### src/rtl/pipe_stage_regs.sv
// rtl/pipe_stage_regs.sv - PC, IF/ID and ID/EX pipeline registers with stall/flush handling
module pipe_stage_regs #(
  parameter int              SIZE     = 32,
  parameter int              CTRL_W   = 8,
  parameter int              CNT_W    = 16,
  parameter logic [SIZE-1:0] RESET_PC = '0
) (
  input  logic              clk,
  input  logic              rst_n,
  input  logic              stallf,
  input  logic              stallD,
  input  logic              flushD,
  input  logic              flushE,
  input  logic              pc_sel,
  input  logic [SIZE-1:0]   pc_target,
  input  logic [SIZE-1:0]   instr_F,
  input  logic [CTRL_W-1:0] ctrlD,
  input  logic [SIZE-1:0]   rd1D,
  input  logic [SIZE-1:0]   rd2D,
  input  logic [SIZE-1:0]   immD,
  output logic [SIZE-1:0]   PCF,
  output logic [SIZE-1:0]   instrD,
  output logic [SIZE-1:0]   PCD,
  output logic [SIZE-1:0]   PCplus4D,
  output logic              validD,
  output logic [4:0]        Rs1D,
  output logic [4:0]        Rs2D,
  output logic [4:0]        RdD,
  output logic [CTRL_W-1:0] ctrlE,
  output logic [SIZE-1:0]   rd1E,
  output logic [SIZE-1:0]   rd2E,
  output logic [SIZE-1:0]   immE,
  output logic [SIZE-1:0]   PCE,
  output logic [SIZE-1:0]   PCplus4E,
  output logic [4:0]        Rs1E,
  output logic [4:0]        Rs2E,
  output logic [4:0]        RDe,
  output logic              validE,
  output logic [CNT_W-1:0]  stall_cnt,
  output logic [CNT_W-1:0]  flush_cnt
);

  localparam logic [SIZE-1:0] NOP  = SIZE'(32'h0000_0013);
  localparam logic [SIZE-1:0] FOUR = SIZE'(4);

  // A taken branch in EX squashes both younger stages.
  logic bubble_d;
  logic bubble_e;
  logic stall_evt;

  assign bubble_d  = flushD | pc_sel;
  assign bubble_e  = flushE | pc_sel;
  assign stall_evt = stallD & ~bubble_d;

  assign Rs1D = instrD[19:15];
  assign Rs2D = instrD[24:20];
  assign RdD  = instrD[11:7];

  always_ff @(posedge clk) begin
    if (!rst_n) begin
      PCF <= RESET_PC;
    end else if (pc_sel) begin
      PCF <= pc_target;
    end else if (!stallf) begin
      PCF <= PCF + FOUR;
    end
  end

  always_ff @(posedge clk) begin
    if (!rst_n || bubble_d) begin
      instrD   <= NOP;
      PCD      <= '0;
      PCplus4D <= '0;
      validD   <= 1'b0;
    end else if (!stallD) begin
      instrD   <= instr_F;
      PCD      <= PCF;
      PCplus4D <= PCF + FOUR;
      validD   <= 1'b1;
    end
  end

  always_ff @(posedge clk) begin
    if (!rst_n || bubble_e) begin
      ctrlE    <= '0;
      rd1E     <= '0;
      rd2E     <= '0;
      immE     <= '0;
      PCE      <= '0;
      PCplus4E <= '0;
      Rs1E     <= '0;
      Rs2E     <= '0;
      RDe      <= '0;
      validE   <= 1'b0;
    end else begin
      ctrlE    <= ctrlD;
      rd1E     <= rd1D;
      rd2E     <= rd2D;
      immE     <= immD;
      PCE      <= PCD;
      PCplus4E <= PCplus4D;
      Rs1E     <= instrD[19:15];
      Rs2E     <= instrD[24:20];
      RDe      <= instrD[11:7];
      validE   <= validD;
    end
  end

  // Counters stick at all-ones so long stalls never alias to small counts.
  always_ff @(posedge clk) begin
    if (!rst_n) begin
      stall_cnt <= '0;
      flush_cnt <= '0;
    end else begin
      if (stall_evt && (stall_cnt != '1)) begin
        stall_cnt <= stall_cnt + CNT_W'(1);
      end
      if (bubble_d && (flush_cnt != '1)) begin
        flush_cnt <= flush_cnt + CNT_W'(1);
      end
    end
  end

endmodule

### config.mk
export PLATFORM = asap7
export DESIGN_NAME = pipe_stage_regs
export DESIGN_NICKNAME = d
export VERILOG_FILES = /design/src/rtl/pipe_stage_regs.sv
export SDC_FILE = /design/constraint.sdc
export NUM_CORES = 1
export LEC_CHECK = 0
export BUFFER_PORTS_ARGS = -buffer_cell BUFx3_ASAP7_75t_R
export CORE_UTILIZATION = 36
export CORNER = TC
export CTS_CLUSTER_DIAMETER = 20
export DETAILED_ROUTE_END_ITERATION = 8
export HOLD_SLACK_MARGIN = 2.0
export PLACE_DENSITY_LB_ADDON = 0.08
export REMOVE_ABC_BUFFERS = 1
export SLEW_MARGIN = 20
export SYNTH_ARGS = -nofsm -noshare
export SYNTH_HDL_FRONTEND = slang
export SYNTH_SLANG_ARGS = --single-unit
### constraint.sdc
# times in ps, capacitances in fF
create_clock -name clk -period 330 [get_ports clk]
set_clock_uncertainty 5 [all_clocks]
set_input_delay 49.5 -clock clk [delete_from_list [all_inputs] [get_ports clk]]
set_output_delay 49.5 -clock clk [all_outputs]
set_load 1 [all_outputs]
==> After elaboration in Yosys (flattened, before gate mapping) <==
Index checks and enable logic that the tools add are counted.
W data, S select, Z words.
{ "word_totals": {"latchBits": 0, "reg_bits": 345, "output_inout_bits": 360, "ramBits": 0, "wordCells": 34, "in_bits": 175, "rom_bits": 0, "memories": 0} }
{ "op_classes": {"reduce_logical": 5, "multipliers": 0, "n_mux": 2, "order_cmp": 0, "addsub": 3, "shifts": 0, "eq_ne": 3, "bitwise_logic": 4, "n_div": 0} }
{ "ops": {"columns": ["cell", "n"], "rows": [
  ["$mux W32", 2],
  ["$add A16 B1 Y16 const B", 2],
  ["$add A32 B3 Y32 const B", 1],
  ["$ne A16 B16 Y1 const B", 2],
  ["$logic_and A1 B1 Y1", 2],
  ["$logic_or A1 B1 Y1", 2],
  ["$ne A2 B1 Y1 const B", 1],
  ["$or A1 B1 Y1", 2],
  ["$and A1 B1 Y1", 1],
  ["$logic_not A1 Y1", 1],
  ["$not A1 Y1", 1]
]} }

==> Logic depth before layout (Yosys ltp) <==
Gate-level depths: netlist (run 1).
{ "depth": {"word_depth": 4, "ltp_mapped": 8, "mapped_depth_nobuf": 5} }

==> Worst setup path before layout (run 1) <==
OpenSTA, ideal clock, no wires.
{ "synth_timing": {"path_kind": "reg2reg", "startpoint": "register PCF[5]", "endpoint": "register PCF[15]", "path_stages_with_launch": 7, "period_less_slack_ps": 315.7, "setup_time_ps": 20.4, "path_buffers": 1, "required_ps": 304.6, "path_slack_ps": 14.3, "t_arrival_ps": 290.3, "cell_sequence": "DFFHQNx1 -> OR5x1 -> OR5x1 -> BUFx3 -> OR3x1 -> OAI21x1 -> AO32x1"} }
{ "synth_between": {"elab_chain_cells": 3} }
{ "synth_rtl": {"columns": ["item", "line_no", "text"], "rows": [
  ["from (decl)", "21", "output logic [SIZE-1:0] PCF,"],
  ["from (signal assigned)", "63", "PCF <= pc_target;"],
  ["from (signal assigned)", "65", "PCF <= PCF + FOUR;"],
  ["$add A32 B3 Y32", "65", null],
  ["$mux W32", "64", "end else if (!stallf) begin"],
  ["$mux W32", "62", "end else if (pc_sel) begin"]
]} }
No other way between the ends. The select of a mux whose other input is x is not followed.
A chain may end at the register's enable or synchronous reset.

==> Final worst setup path (run 1) <==
{ "layout_timing": {"startpoint": "register PCF[5]", "endpoint": "register PCplus4D[16]"} }
{ "layout_between": {"elab_chain_cells": 1} }
{ "layout_rtl": {"columns": ["item", "line_no", "text"], "rows": [
  ["$add A32 B3 Y32", "78", "PCplus4D <= PCF + FOUR;"],
  ["to (signal assigned)", "78", null],
  ["to (decl)", "24", "output logic [SIZE-1:0] PCplus4D,"]
]} }
No other way between the ends.

==> results of run 1 <==
-- layout make-up --
type                            count  area (um^2)
Clock buffer                       34        7.902
Clock inverter                      2       0.1458
Fill cell                        2566        246.2
Inverter                          347        15.21
Multi-Input combinational cell    704        68.89
Sequential cell                   341        99.44
Tap cell                          168        4.899
Timing Repair Buffer              941        77.78
-- cells in the mapped netlist, types with 20 or more instances --
cell type and n:
DFFHQNx1 341, NAND2x1 53, OR2x2 42, XNOR2x2 20, AND3x1 48, AND2x2 226, OA21x2 31, OR4x1 23
AO21x1 50, NOR2x1 25, BUFx2 92, INVx1 347, OA211x2 75, OR3x1 38
-- worst min-delay path, delay by kind of cell --
family	cells	cell delay, ps
buf+inv	2	32
simple gates	2	16
compound gates	1	15
-- cell families after synthesis --
family / share of synthesized area
compound gates: 0.1118
xor+xnor: 0.01957
flops: 0.5212
buf+inv: 0.1176
simple gates: 0.2297
-- state kept, by name, indices dropped and copies added, names as in the netlist, 8 cells and up --
| signal | count |
|---|---|
| stall_cnt | 16 |
| PCplus4E | 30 |
| rd2E | 32 |
| rd1E | 32 |
| PCF | 32 |
| immE | 32 |
| PCE | 32 |
| ctrlE | 8 |
| PCplus4D | 30 |
| PCD | 32 |
| instrD | 32 |
| flush_cnt | 16 |
-- routing by layer --
metal | vias to the layer above | track usage
M7 | - | 0
M6 | 0 | 0
M3 | 1078 | 0.2051
M4 | 313 | 0.05324
M2 | 8042 | 0.2284
M5 | 8 | 0.02766
M1 | 6261 | -
-- worst min path at each step --
| stage | depth (start not counted) | end | start | slack, ps |
|---|---|---|---|---|
| 2_1_floorplan | 2 | stall_cnt[0] | rst_n | 45 |
| 3_3_place_gp | 2 | instrD[0] | instrD[0] | 60 |
| 3_5_place_dp | 2 | instrD[4] | instrD[4] | 60 |
| 4_1_cts | 3 | instrD[3] | instr_F[3] | 2 |
| 5_1_grt | 4 | immE[4] | immD[4] | 2 |
| 6_report | 5 | instrD[4] | instr_F[4] | 6 |
-- stage by stage --
step                      power (W)  TNS [ps]  setup slack [ps]  cells
after floorplan            0.001424    -69893            -347.3   1392
after global placement     0.001554         0             6.048   2146
after detailed placement   0.001555         0             4.367   2146
after CTS                  0.002508         0             5.188   2495
after global routing       0.002566   -0.6359           -0.6359   2537
final                      0.002501         0             10.20   2537
-- power by group --
group	internal, W	switching, W	total, W
Clock	0.000489	0.000429	0.000919
Combinational	0.000185	0.000129	0.000314
Sequential	0.00126	0.0000122	0.00127
-- what timing repair did --
item	in CTS	in global routing
setup buffers	0	0
hold endpoints to repair	150	42
hold buffers	313	42
pin swaps	1	0
endpoints found under the setup margin	3	1
gates cloned	0	0
==> impl_metrics.toml, run 1 <==
[cells_and_area]
layout_commonest_cell = "BUFx3"
final_area_um2 = 274.3
fin_nets = 2530
synthToLayoutAreaGrowth_pct = 43.77
antenna_cells = 0
drive_gt1_frac = 0.5796
mostFrequentLayoutCells = "BUFx3 (578), BUFx2 (359), INVx1 (346), DFFHQNx1 (341), AND2x2 (226)"
final_util = 0.5269

[placed_design]
io_buffers = 534
hpwl_um = 4153
gp_congestion = 0.5822
place_area_um2 = 240.3

[clocking]
clock_path_buffers = 3
cts_tree = "done"
cts_buffers = 20
cts.htree.levels = 1
cts-root-buf = "BUFx8"
post_cts_resized = 0
clk_pin_slew_worst_paths_ps = 17
cts_sinks = 341
clk_latency_ps = 92

[synth]
yosys-top-cells-area = "DFFHQNx1 (52%), AND2x2 (10%), INVx1 (8.0%), OA211x2 (4.6%), BUFx2 (3.5%)"
synth_ff_type = "DFFHQNx1"
yosysTopAreaCell = "DFFHQNx1"
ys_seq_area_frac = 0.5212
ys_types = 29
synth_top_cell_area_share = 0.5212
yosys_warnings = 1
ys_ff_latch = 341
syn_area_um2 = 190.8
synth_area_per_cell_um2 = 0.1280
async_flop_share = 0
netlist_instances = 1490

[run_status]
status = "completed"

[critical_path]
path_cells = "OR5x1, OR5x1, BUFx6f, OR4x1, XNOR2x2, AO21x1"
startpoint_type = "flip-flop"
setup.worst_path.class = "flip-flop to flip-flop"
reg2reg_slack_ps = 10
r2r_start = "PCF[5]"
reg2reg_to = "PCplus4D[16]"
cpMaxStageDelayCell = "OR5x1"
crit_family = "simple AND/OR/NAND/NOR gates"
crit_cells = 6
end_kind = "flip-flop"
crit_buf_inv = 1
critPathCapture = "PCplus4D[16]"
startpoint = "PCF[5]"
max_stage_delay_ps = 60
critPathRequiredTime_ps = 397
crit_top_cell = "OR5x1"
cp_max_fo = 6
cp.arrival_ps = 387
r2r_cells = 6

[route]
m4_wirelength_um = 784
wirelength_um = 5743
drtIter0Drc = 246
num_vias = 15700
dr.pass1.iters = 4
m2_length_um = 2127
wl_m3_um = 2545
via_per_inst = 6.189
drc_errors = 0
wl_per_cell_um = 2.264
final_antenna_net_count = 0

[sta]
fmax_ghz = 3.127
post-route-period-util = 0.9691
hold_viol = 0
max_slew_margin = 0.5425
rsz0062_at_grt = "true"
maxSlewViolCount = 0
holdWs_ps = 5.656
tightest_slew_ps = 146.4
final-setup-viol-count = 0
post-route-min-period_ps = 319.8

[floorplan]
die_h_um = 25.02
initial_utilization = 0.3665
die-area_um2 = 626.0
die_w_um = 25.02
ios = 535
core-area_um2 = 520.5
rows = 84

[grt]
grt_util_all_layers = 0.1050
grt_pass1_vias = 14280
grt_overflow = 0
grt_start_max_net_pins = 95
grt_pass1_wl_um = 8239

[min_path]
hp-class = "primary input to flip-flop"

[power]
p_leak_nw = 297.8
power_density_nw_per_um2 = 9120
vdd_drop_max_mv = 3.605

[flow_run]
max-cap-violations = 0
Power figures use the tool's default switching activity.
==> inputs of run 2 (changes only) <==
--- a/config.mk
+++ b/config.mk
@@ -6,7 +6,9 @@
 export NUM_CORES = 1
 export LEC_CHECK = 0
 export BUFFER_PORTS_ARGS = -buffer_cell BUFx3_ASAP7_75t_R
-export CORE_UTILIZATION = 36
+export CELL_PAD_IN_SITES_DETAIL_PLACEMENT = 0
+export CELL_PAD_IN_SITES_GLOBAL_PLACEMENT = 2
+export CORE_UTILIZATION = 31
 export CORNER = TC
 export CTS_CLUSTER_DIAMETER = 20
 export DETAILED_ROUTE_END_ITERATION = 8
==> run 2 against run 1 <==
Against the previous run: clock power increased by 8.1%; critical path depth did not move; hold slack improved by 2.3 ps; combinational power about the same; register-to-register slack is essentially flat; first-iteration DRC count is 25% higher; flip-flop and latch count did not move; fmax increased by 0.32%; sequential power hardly changed; critical path type unchanged; critical endpoint unchanged.
==> impl_metrics.toml, run 2 (synthesized netlist as in run 1, its figures left out) <==
[critical_path]
startpoint_type = "flip-flop"
critPathRequiredTime_ps = 402
setup.worst_path.class = "flip-flop to flip-flop"
cpMaxStageDelayCell = "OR5x1"
end_kind = "flip-flop"
cp_max_fo = 6
cp.arrival_ps = 391
path_cells = "OR5x1, OR5x1, BUFx3, OR4x1, XNOR2x2, AO21x1"
max_stage_delay_ps = 56
crit_top_cell = "OR5x1"

[power]
vdd_drop_max_mv = 3.767
p_switching_w = 0.0006008
clkPwrFrac = 0.385
p_leak_nw = 304.2
pwr-share-comb = 0.122
power_density_nw_per_um2 = 9260
pwr-share-seq = 0.492
sw_frac_of_total = 0.2331
p_int_w = 0.001977

[grt]
grt_start_max_net_pins = 84
grt_pass1_wl_um = 8842
grt_util_all_layers = 0.09734
grt_pass1_vias = 14660
grt_overflow = 0

[sta]
max_slew_margin = 0.2019
hold_viol = 0
post-route-period-util = 0.9660
maxSlewViolCount = 0
setup_slack_ps = 11.21
post-route-min-period_ps = 318.8
tightest_slew_ps = 255.4
final-setup-viol-count = 0
fmax_ghz = 3.137
rsz0062_at_grt = "false"

[cells_and_area]
drive_gt1_frac = 0.5868
fin_cells = 2590
fin_nets = 2569
synthToLayoutAreaGrowth_pct = 45.92
layout_commonest_cell = "BUFx3"
mostFrequentLayoutCells = "BUFx3 (582), BUFx2 (391), INVx1 (345), DFFHQNx1 (341), AND2x2 (226)"
antenna_cells = 0
final_area_um2 = 278.4

[placed_design]
dp_cells = 2163
gp_congestion = 0.5667
hpwl_um = 4497
io_buffers = 534
place_area_um2 = 240.8
post-place-ws_ps = 4.446

[clocking]
cts_sinks = 341
cts_tree = "done"
clk_latency_ps = 95
cts_buffers = 21
cts-root-buf = "BUFx8"
cts.htree.levels = 1
clk_pin_slew_worst_paths_ps = 17
clock_path_buffers = 3

[route]
drtIter0Drc = 307
drc_errors = 0
final_antenna_net_count = 0
num_vias = 15510
wirelength_um = 5964
via_per_inst = 5.988
dr.pass1.iters = 5
wl_per_cell_um = 2.303

[run_status]
status = "completed"

[floorplan]
die-area_um2 = 718.6
rows = 91
die_w_um = 26.81
initial_utilization = 0.3139
die_h_um = 26.81
ios = 535
core-area_um2 = 607.7

[flow_run]
max-cap-violations = 0

[min_path]
hp-class = "primary input to flip-flop"
-- run 2: cell types whose count changed in the layout (fill, tap and decap cells not counted) --
| cell | previous run | this run |
|---|---|---|
| CKINVDCx5p33 | 0 | 1 |
| INVx2 | 0 | 1 |
| INVx8 | 0 | 1 |
| BUFx4f | 6 | 3 |
| INVx1 | 346 | 345 |
| BUFx10 | 6 | 4 |
| BUFx24 | 0 | 2 |
| BUFx2 | 359 | 391 |
| INVx6 | 0 | 1 |
| INVx3 | 3 | 5 |
| BUFx3 | 578 | 582 |
| BUFx6f | 5 | 6 |
-- run 2: cell type report --
class                           count  area, um^2
Clock buffer                       30       8.209
Clock inverter                      7      0.8748
Fill cell                        3235       329.3
Inverter                          347       15.22
Multi-Input combinational cell    704       68.89
Sequential cell                   341       99.44
Tap cell                          182       5.307
Timing Repair Buffer              979       80.42
-- run 2: path summary, 6_finish.rpt --
| check | from | end | slack (ps) | cells past startpoint |
|---|---|---|---|---|
| setup / recovery | PCF[6] | PCplus4D[16] | 11 | 6 |
| hold reg to reg | PCD[12] | PCE[12] | 56 | 2 |
| hold / removal | pc_target[4] | PCF[4] | 8 | 4 |
| setup reg to reg | PCF[6] | PCplus4D[16] | 11 | 6 |
-- run 2: metal layers --
layer  wire [um]  share of wire  GRT usage
M7             0              0          0
M2          2451           0.41     0.2201
M3          2606           0.44     0.1839
M5           261          0.044    0.02432
M4           645           0.11    0.04943
M6             0              0          0
-- run 2: through the flow --
step,utilization,setup TNS (ps),hold slack (ps),total power (W)
floorplan,-,-69893,44.96,0.001424
detailed placement,0.3963,0,60.36,0.001557
global route,0.4581,0,2.131,0.002646
CTS,0.4570,0,2.015,0.002597
finish,0.4581,0,7.997,0.002578
global placement,0.3963,0,60.36,0.001557
-- run 2: power groups by stage --
| stage | logic (W) | clock network [W] | registers (W) |
|---|---|---|---|
| after floorplan | 0.000110 | 0 | 0.00131 |
| after global placement | 0.000247 | 0 | 0.00131 |
| after detailed placement | 0.000247 | 0 | 0.00131 |
| after CTS | 0.000317 | 0.00101 | 0.00127 |
| after global routing | 0.000333 | 0.00105 | 0.00127 |
| final | 0.000315 | 0.000993 | 0.00127 |
-- run 2: worst max-delay path, delay by kind of cell (launching register included) --
kind / cells / cell delay (ps)
buffers and inverters: 1 / 33
and+or+nand+nor: 3 / 159
xor gates and xnor gates: 1 / 34
AOI/OAI and AO/OA: 1 / 18
DFF: 1 / 53
-- run 2: repair_timing --
action                                 in CTS  in global routing
setup buffers                               0                  0
endpoints found under the hold margin     166                  9
resized for setup                           0                  0
setup endpoints to repair                   0                  2
hold buffers                              381                  9
==> inputs of run 3 (changes only) <==
==> constraint.sdc (replaced) <==
# times in ps, capacitances in fF
create_clock -name clk -period 330 [get_ports clk]
set_clock_uncertainty 5 [all_clocks]
set_input_delay 66 -clock clk [delete_from_list [all_inputs] [get_ports clk]]
set_output_delay 66 -clock clk [all_outputs]
set_load 1 [all_outputs]
==> run 3 against run 2 <==
Against the previous run: critical endpoint unchanged; register-to-register slack worse by 4 ps; largest power group unchanged; total power is 3.2% lower; clock-buffer cell count shrank 3; routed wire length decreased by 2.1%.
==> impl_metrics.toml, run 3 (synthesized netlist as in run 1, its figures left out) <==
[floorplan]
ios = 535
die-area_um2 = 718.6
die_w_um = 26.81
die_h_um = 26.81
core-area_um2 = 607.7
rows = 91
initial_utilization = 0.3139

[route]
drtIter0Drc = 303
dr.pass1.iters = 3
m4_wirelength_um = 656
wl_m3_um = 2545
top_layer = "M5"
via_per_inst = 6.081
wl_per_cell_um = 2.407
m2_length_um = 2361
num_vias = 14750
drc_errors = 0
final_antenna_net_count = 0
wirelength_um = 5837

[clocking]
clk_latency_ps = 96
post-cts-setup-buffers = 0
cts_tree = "done"
cts_sinks = 341
cts.htree.levels = 1
clk_pin_slew_worst_paths_ps = 20
clock_path_buffers = 3
cts-root-buf = "BUFx8"
cts_buffers = 21

[min_path]
hold_end = "PCF[17]"
min_path_cells = 3
holdCritStartpoint = "pc_target[17]"
hp-class = "primary input to flip-flop"

[critical_path]
r2r_start = "PCF[6]"
cp.arrival_ps = 396
critPathRequiredTime_ps = 404
crit_top_cell = "OR5x1"
reg2reg_to = "PCplus4D[16]"
path_cells = "OR5x1, OR5x1, BUFx3, OR4x1, XNOR2x2, AO21x1"
cpMaxStageDelayCell = "OR5x1"
end_kind = "flip-flop"
crit_buf_inv = 1
reg2reg_slack_ps = 8
setup.worst_path.class = "flip-flop to flip-flop"
crit_family = "simple AND/OR/NAND/NOR gates"
max_stage_delay_ps = 63
cp_max_fo = 6
r2r_cells = 6
startpoint_type = "flip-flop"

[cells_and_area]
drive_gt1_frac = 0.5564
fillers = 3111
layout_commonest_cell = "BUFx3"
fin_cells = 2425
synthToLayoutAreaGrowth_pct = 39.33
fin_nets = 2406
mostFrequentLayoutCells = "BUFx3 (582), INVx1 (345), DFFHQNx1 (341), BUFx2 (227), AND2x2 (226)"
antenna_cells = 0

[sta]
tightest_slew_ps = 214.6
max_slew_margin = 0.3293
hold_viol = 0
rsz0062_at_grt = "false"
fmax_ghz = 3.103
setup_slack_ps = 7.689
post-route-period-util = 0.9767
maxSlewViolCount = 0
holdWs_ps = 5.680
final-setup-viol-count = 0
post-route-min-period_ps = 322.3

[flow_run]
max-cap-violations = 0

[grt]
grt_util_all_layers = 0.09525
grt_start_max_net_pins = 73
grt_pass1_wl_um = 8557
grt_pass1_vias = 13830
grt_overflow = 0

[run_status]
status = "completed"

[placed_design]
dp_cells = 2165
gp_congestion = 0.5634
post-place-ws_ps = 5.832
io_buffers = 534
hpwl_um = 4464

[power]
p_leak_nw = 287.0
vdd_drop_max_mv = 3.596
power_density_nw_per_um2 = 9388
-- run 3: routing by layer --
layer,vias up,track usage
M1,6011,-
M2,7542,0.2122
M3,883,0.1806
M4,311,0.04991
M5,0,0.02498
M6,0,0
M7,-,0
-- run 3: tightest hold or removal path: stages --
cell,delay (ps)
BUFx3,14
AO21x1,19
OA21x2,23
-- run 3: layout make-up --
cell class / instances / area (um^2) / share of cell area
inverters: 347 / 15.22 / 0.05727
clock inverters: 8 / 0.9914 / 0.003730
well taps: 182 / 5.307 / 0.01997
clock buffers: 27 / 7.319 / 0.02754
repair buffers: 816 / 68.63 / 0.2582
multi-input cells: 704 / 68.89 / 0.2592
flip-flops and latches: 341 / 99.44 / 0.3741
-- run 3: worst max path at each step --
stage	from	to	slack, ps	cells after the start
after global routing	PCF[6]	PCF[16]	0.9	6
after global placement	PCF[6]	PCplus4D[16]	6	6
final	PCF[6]	PCplus4D[16]	8	6
after floorplan	pc_sel	PCE[0]	-364	3
after detailed placement	PCF[6]	PCplus4D[16]	6	6
after CTS	PCF[6]	PCplus4D[16]	5	6
-- run 3: what timing repair did --
| action | in CTS | in global routing |
|---|---|---|
| resized for setup | 0 | 0 |
| endpoints found under the hold margin | 125 | 1 |
| hold buffers | 224 | 1 |
-- run 3: stage by stage --
step | util | TNS [ps] | area [um^2] | power (W)
floorplan | - | -74341 | 183.5 | 0.001424
global placement | 0.3967 | 0 | 241.1 | 0.001557
detailed placement | 0.3967 | 0 | 241.1 | 0.001557
CTS | 0.4373 | 0 | 265.7 | 0.002519
global route | 0.4374 | 0 | 265.8 | 0.002562
finish | 0.4374 | 0 | 265.8 | 0.002495
-- run 3: report_power, final --
part | switching [W] | internal [W] | leakage [nW] | total (W)
registers | 0.0000124 | 0.00126 | 75.2 | 0.00127
logic | 0.000122 | 0.000169 | 199 | 0.000291
clock network | 0.000457 | 0.000479 | 12.4 | 0.000936
total | 0.000591 | 0.00190 | 287 | 0.00250
